### config.mk
export PLATFORM = asap7
export DESIGN_NAME = write_inc
export DESIGN_NICKNAME = d
export VERILOG_FILES = /design/src/rtl/write_inc.sv
export SDC_FILE = /design/constraint.sdc
export NUM_CORES = 1
export LEC_CHECK = 0
export ABC_AREA = 1
export BUFFER_PORTS_ARGS = -buffer_cell BUFx3_ASAP7_75t_R
export CORE_MARGIN = 1
export CORE_UTILIZATION = 56
export CORNER = WC
export DETAILED_ROUTE_END_ITERATION = 7
export PLACE_DENSITY = 0.8
export RECOVER_POWER = 25
export SYNTH_ARGS = -nofsm -noshare
export SYNTH_HDL_FRONTEND = slang
export SYNTH_SLANG_ARGS = --single-unit
export TNS_END_PERCENT = 1
### constraint.sdc
# times in ps, capacitances in fF
create_clock -name clk -period 400 [get_ports clk]
set_input_delay 20 -clock clk [delete_from_list [all_inputs] [get_ports clk]]
set_output_delay 20 -clock clk [all_outputs]
set_load 5 [all_outputs]
### src/rtl/write_inc.sv
// Write-side pointer, synchronized read pointer and full/overflow flags for an async FIFO.
// Optional almost_full output is enabled by defining WRITE_INC_ALMOST_FULL_EN.
module write_inc #(
    parameter int ADDRSIZE  = 4,
    parameter int AF_THRESH = 12
) (
    input  logic                clk,
    input  logic                rst,
    input  logic                signal_write,
    input  logic [ADDRSIZE:0]   graycode_rptr,
    output logic                full,
    output logic                write_en,
    output logic [ADDRSIZE-1:0] write_address,
    output logic [ADDRSIZE:0]   graycode_wptr,
`ifdef WRITE_INC_ALMOST_FULL_EN
    output logic                almost_full,
`endif
    output logic                overflow
);

    function automatic logic [ADDRSIZE:0] bin2gray(input logic [ADDRSIZE:0] b);
        return (b >> 1) ^ b;
    endfunction

    logic [ADDRSIZE:0] wbin_q, wbin_d;
    logic [ADDRSIZE:0] wgray_q, wgray_d;
    logic [ADDRSIZE:0] rq1_q, rq2_q;
    logic              full_q, full_d;
    logic              overflow_q, overflow_d;
    logic              inc_s;

`ifdef WRITE_INC_ALMOST_FULL_EN
    localparam logic [ADDRSIZE:0] AF_THRESH_W = AF_THRESH[ADDRSIZE:0];

    // Prefix XOR from the MSB down recovers the binary read pointer.
    function automatic logic [ADDRSIZE:0] gray2bin(input logic [ADDRSIZE:0] g);
        logic [ADDRSIZE:0] b;
        b[ADDRSIZE] = g[ADDRSIZE];
        for (int i = ADDRSIZE - 1; i >= 0; i--) begin
            b[i] = b[i+1] ^ g[i];
        end
        return b;
    endfunction

    logic              af_q, af_d;
    logic [ADDRSIZE:0] occ_s;
`else
    localparam int af_thresh_unused = AF_THRESH;
`endif

    // Next-state for pointer, full and overflow.
    always_comb begin
        inc_s      = signal_write & ~full_q;
        wbin_d     = wbin_q + {{ADDRSIZE{1'b0}}, inc_s};
        wgray_d    = bin2gray(wbin_d);
        // Full when the next write pointer laps the synchronized read pointer.
        full_d     = (wgray_d == {~rq2_q[ADDRSIZE:ADDRSIZE-1], rq2_q[ADDRSIZE-2:0]});
        overflow_d = overflow_q | (signal_write & full_q);
`ifdef WRITE_INC_ALMOST_FULL_EN
        occ_s      = wbin_d - gray2bin(rq2_q);
        af_d       = (occ_s >= AF_THRESH_W);
`endif
    end

    // State registers, including the 2-flop read-pointer synchronizer.
    always_ff @(posedge clk or negedge rst) begin
        if (!rst) begin
            wbin_q     <= {(ADDRSIZE+1){1'b0}};
            wgray_q    <= {(ADDRSIZE+1){1'b0}};
            rq1_q      <= {(ADDRSIZE+1){1'b0}};
            rq2_q      <= {(ADDRSIZE+1){1'b0}};
            full_q     <= 1'b0;
            overflow_q <= 1'b0;
`ifdef WRITE_INC_ALMOST_FULL_EN
            af_q       <= 1'b0;
`endif
        end else begin
            wbin_q     <= wbin_d;
            wgray_q    <= wgray_d;
            rq1_q      <= graycode_rptr;
            rq2_q      <= rq1_q;
            full_q     <= full_d;
            overflow_q <= overflow_d;
`ifdef WRITE_INC_ALMOST_FULL_EN
            af_q       <= af_d;
`endif
        end
    end

    // The strobe is also held off while reset is asserted so the RAM is untouched.
    assign write_en      = inc_s & rst;
    assign full          = full_q;
    assign write_address = wbin_q[ADDRSIZE-1:0];
    assign graycode_wptr = wgray_q;
    assign overflow      = overflow_q;
`ifdef WRITE_INC_ALMOST_FULL_EN
    assign almost_full   = af_q;
`endif

endmodule

==> qor.csv <==
stage,metric,value,unit
setup_path,worstSetupPathType,reg2reg,
clocking,ctsHoldBuffers,18,
yosys,netlist_area,16.2,sq um
global_routing,grt_max_degree,22,
clocking,root_buffer,BUFx2,
yosys,ys.flop_type,DFFASRHQNx1,
power_and_ir_drop,sw_frac_of_total,0.476,
clocking,cts-buffers-inserted,3,
timing,fin_worst_skew,8.15,ps
route,drtIter0Drc,2,
setup_path,end_kind,register,
setup_path,r2r_end,full$_DFF_PN0_,
floorplan,rows,19,
power_and_ir_drop,clockPowerShare,0.110,
timing,rsz0062_at_grt,no,
setup_path,ff2ff_path_depth,8,
route,wl,238,um
clocking,cts_setup_buffers,0,
layout,seq_area,7.96,sq um
yosys,syn_inst,106,
setup_path,timing.critical_path.from,full$_DFF_PN0_,
clocking,cts_tree,done,
layout,antennaDiodeCount,0,
route,dr.pass1.iters,2,
setup_path,rrSetupSlack,13,ps
clocking,path_clk_slew,58,ps
clocking,cts.path.max_buffers,2,
clocking,clkLatencyLatePin,71,ps
global_routing,grt_util_all_layers,0.0625,
floorplan,die_h,7.38,um
timing,setup_tns,0,ps
setup_path,worstReg2RegStart,full$_DFF_PN0_,
yosys,ys_ff_latch,21,
route,vias,1012,
placement,port_buffers,19,
layout,final_layout_size_suffix_gt1_frac,0.375,
yosys,ys_seq_area_frac,0.491,
run_status,status,"finished, final reports clean",
timing,timing.final.ws_setup,13.1,ps
timing,relSlewSlack,0.575,
route,drc,0,
setup_path,start_kind,register,
setup_path,crit_arrival,463,ps
placement,hpwl,186,um
global_routing,grt_pass1_wl,421,um
layout,nets,177,
timing,hold_ws,5.15,ps
route,drtAntennaViolNets,0,
power_and_ir_drop,p_seq_frac,0.300,
floorplan,dieWidth,7.38,um
floorplan,core,27.4,sq um
timing,slew_violations,0,
timing,layout_min_cycle_time,387,ps
yosys,avgSynthCellArea,0.153,sq um
power_and_ir_drop,leakagePower,179,nW
clocking,clock_sinks,21,
job,cap_violations,0,
power_and_ir_drop,comb_power_share,0.590,
yosys,ys_types,21,
floorplan,die_area,54.5,sq um
power_and_ir_drop,power.density,12300,mW/mm^2
power_and_ir_drop,worst_ir_drop_vdd,7.35,mV
setup_path,crit_required,476,ps
route,drt-wirelength-per-cell,1.16,um
power_and_ir_drop,p_int,0.000138,W
placement,gp_congestion,0.474,
route,vias_per_cell,4.91,
yosys,async_flop_share,1.00,
timing,tightest_slew,136,ps
placement,place_ws,15.7,ps
timing,finalSetupViolations,0,
timing,min_period_over_period,0.967,
timing,maxClockFrequency,2.58,GHz
floorplan,initial_utilization,0.591,
clocking,cts-resized-gates,0,
min_path,min_path_type,in2async,
clocking,htree_levels,1,
power_and_ir_drop,p_switching,0.000125,W
global_routing,grt_pass1_vias,1063,
global_routing,overflow,0,
layout,num-fill-cells,128,
timing,hold_viol,0,
floorplan,io_pins,20,
layout,syn_to_final_growth,31.7,%
yosys,yosysWarnings,1,
layout,multi_input_area,6.55,sq um
setup_path,path_max_fanout,5,
-- power groups by stage --
stage          Sequential, W  Combinational [W]   Clock, W
2_1_floorplan      0.0000729           0.000137          0
3_3_place_gp       0.0000802           0.000152          0
3_5_place_dp       0.0000805           0.000154          0
6_report           0.0000790           0.000156  0.0000290
4_1_cts            0.0000791           0.000157  0.0000293
5_1_grt            0.0000800           0.000163  0.0000306
-- sequential cells by signal (all words and copies together), names as in the netlist --
| register | count |
|---|---|
| rq1_q | 5 |
| full | 1 |
| overflow | 1 |
| rq2_q | 5 |
| graycode_wptr | 4 |
| wbin_q | 5 |
-- cell usage in the layout, fill, tap and decap left out --
cell type    netlist  final
AOI21x1            9      9
NAND3x1            2      2
BUFx3              0     18
BUFx2              0     27
NAND3x2            1      1
AND2x2             4      4
BUFx10             0      1
DFFASRHQNx1       21     21
AO21x1             1      1
NAND2x1            6      6
XOR2x1             1      1
INVx5              1      1
XOR2x2             1      1
INVx2              4      4
INVx1             17     17
TIEHIx1            1     21
AND3x1             3      3
NOR2x1            12     12
NOR2x2             3      3
NAND2x2            3      3
OAI21x1           12     12
-- routing by layer --
layer	wire, um	vias up	track usage
M5	6	0	0.0228
M7	0	-	0
M3	130	39	0.139
M1	-	419	-
M6	0	0	0
M2	81	543	0.119
M4	19	11	0.0231
-- critical path, cell delays in order (launching register included) --
cell and delay [ps]:
DFFASRHQNx1 139, NAND2x2 44, BUFx2 49, AND3x1 52
OAI21x1 20, NAND2x1 21, AOI21x1 17, NAND2x1 31
NOR2x2 18
-- through the flow --
step / cell area, sq um / instances / total power [W] / utilization
2_1_floorplan: 17.1 / 126 / 0.000210 / -
3_3_place_gp: 19.6 / 184 / 0.000232 / 0.716
3_5_place_dp: 19.6 / 184 / 0.000235 / 0.716
4_1_cts: 21.4 / 206 / 0.000265 / 0.779
5_1_grt: 21.4 / 206 / 0.000274 / 0.779
6_report: 21.4 / 206 / 0.000264 / 0.779
-- cell families after synthesis --
group / synth area share
AO/OA/AOI/OAI: 0.156
XOR/XNOR: 0.0207
buffers and inverters: 0.103
flip-flops: 0.491
other: 0.00270
AND/OR/NAND/NOR: 0.227
-- cell type report --
type                       instances  share of cell area
clock buffer                       4              0.0198
tie                               21              0.0430
tap                               38              0.0519
sequential                        21               0.373
timing repair buffer              42               0.156
inverter                          22              0.0505
multi-input combinational         58               0.306
-- worst max-delay path by stage --
stage	end	slack, ps
6_report	full$_DFF_PN0_	13
5_1_grt	full$_DFF_PN0_	1
4_1_cts	full$_DFF_PN0_	13
3_5_place_dp	full$_DFF_PN0_	16
3_3_place_gp	full$_DFF_PN0_	21
2_1_floorplan	full$_DFF_PN0_	23
-- cells in the mapped netlist, types with 2 or more instances --
master,number,share of area
DFFASRHQNx1,21,0.49
NOR2x2,3,0.027
NOR2x1,12,0.065
AOI21x1,9,0.065
AND3x1,3,0.016
NAND2x1,6,0.032
INVx1,17,0.046
OAI21x1,12,0.086
NAND2x2,3,0.027
NAND3x1,2,0.020
INVx2,4,0.014
BUFx6f,2,0.018
AND2x2,4,0.022
(Power assumes the default switching activity.)
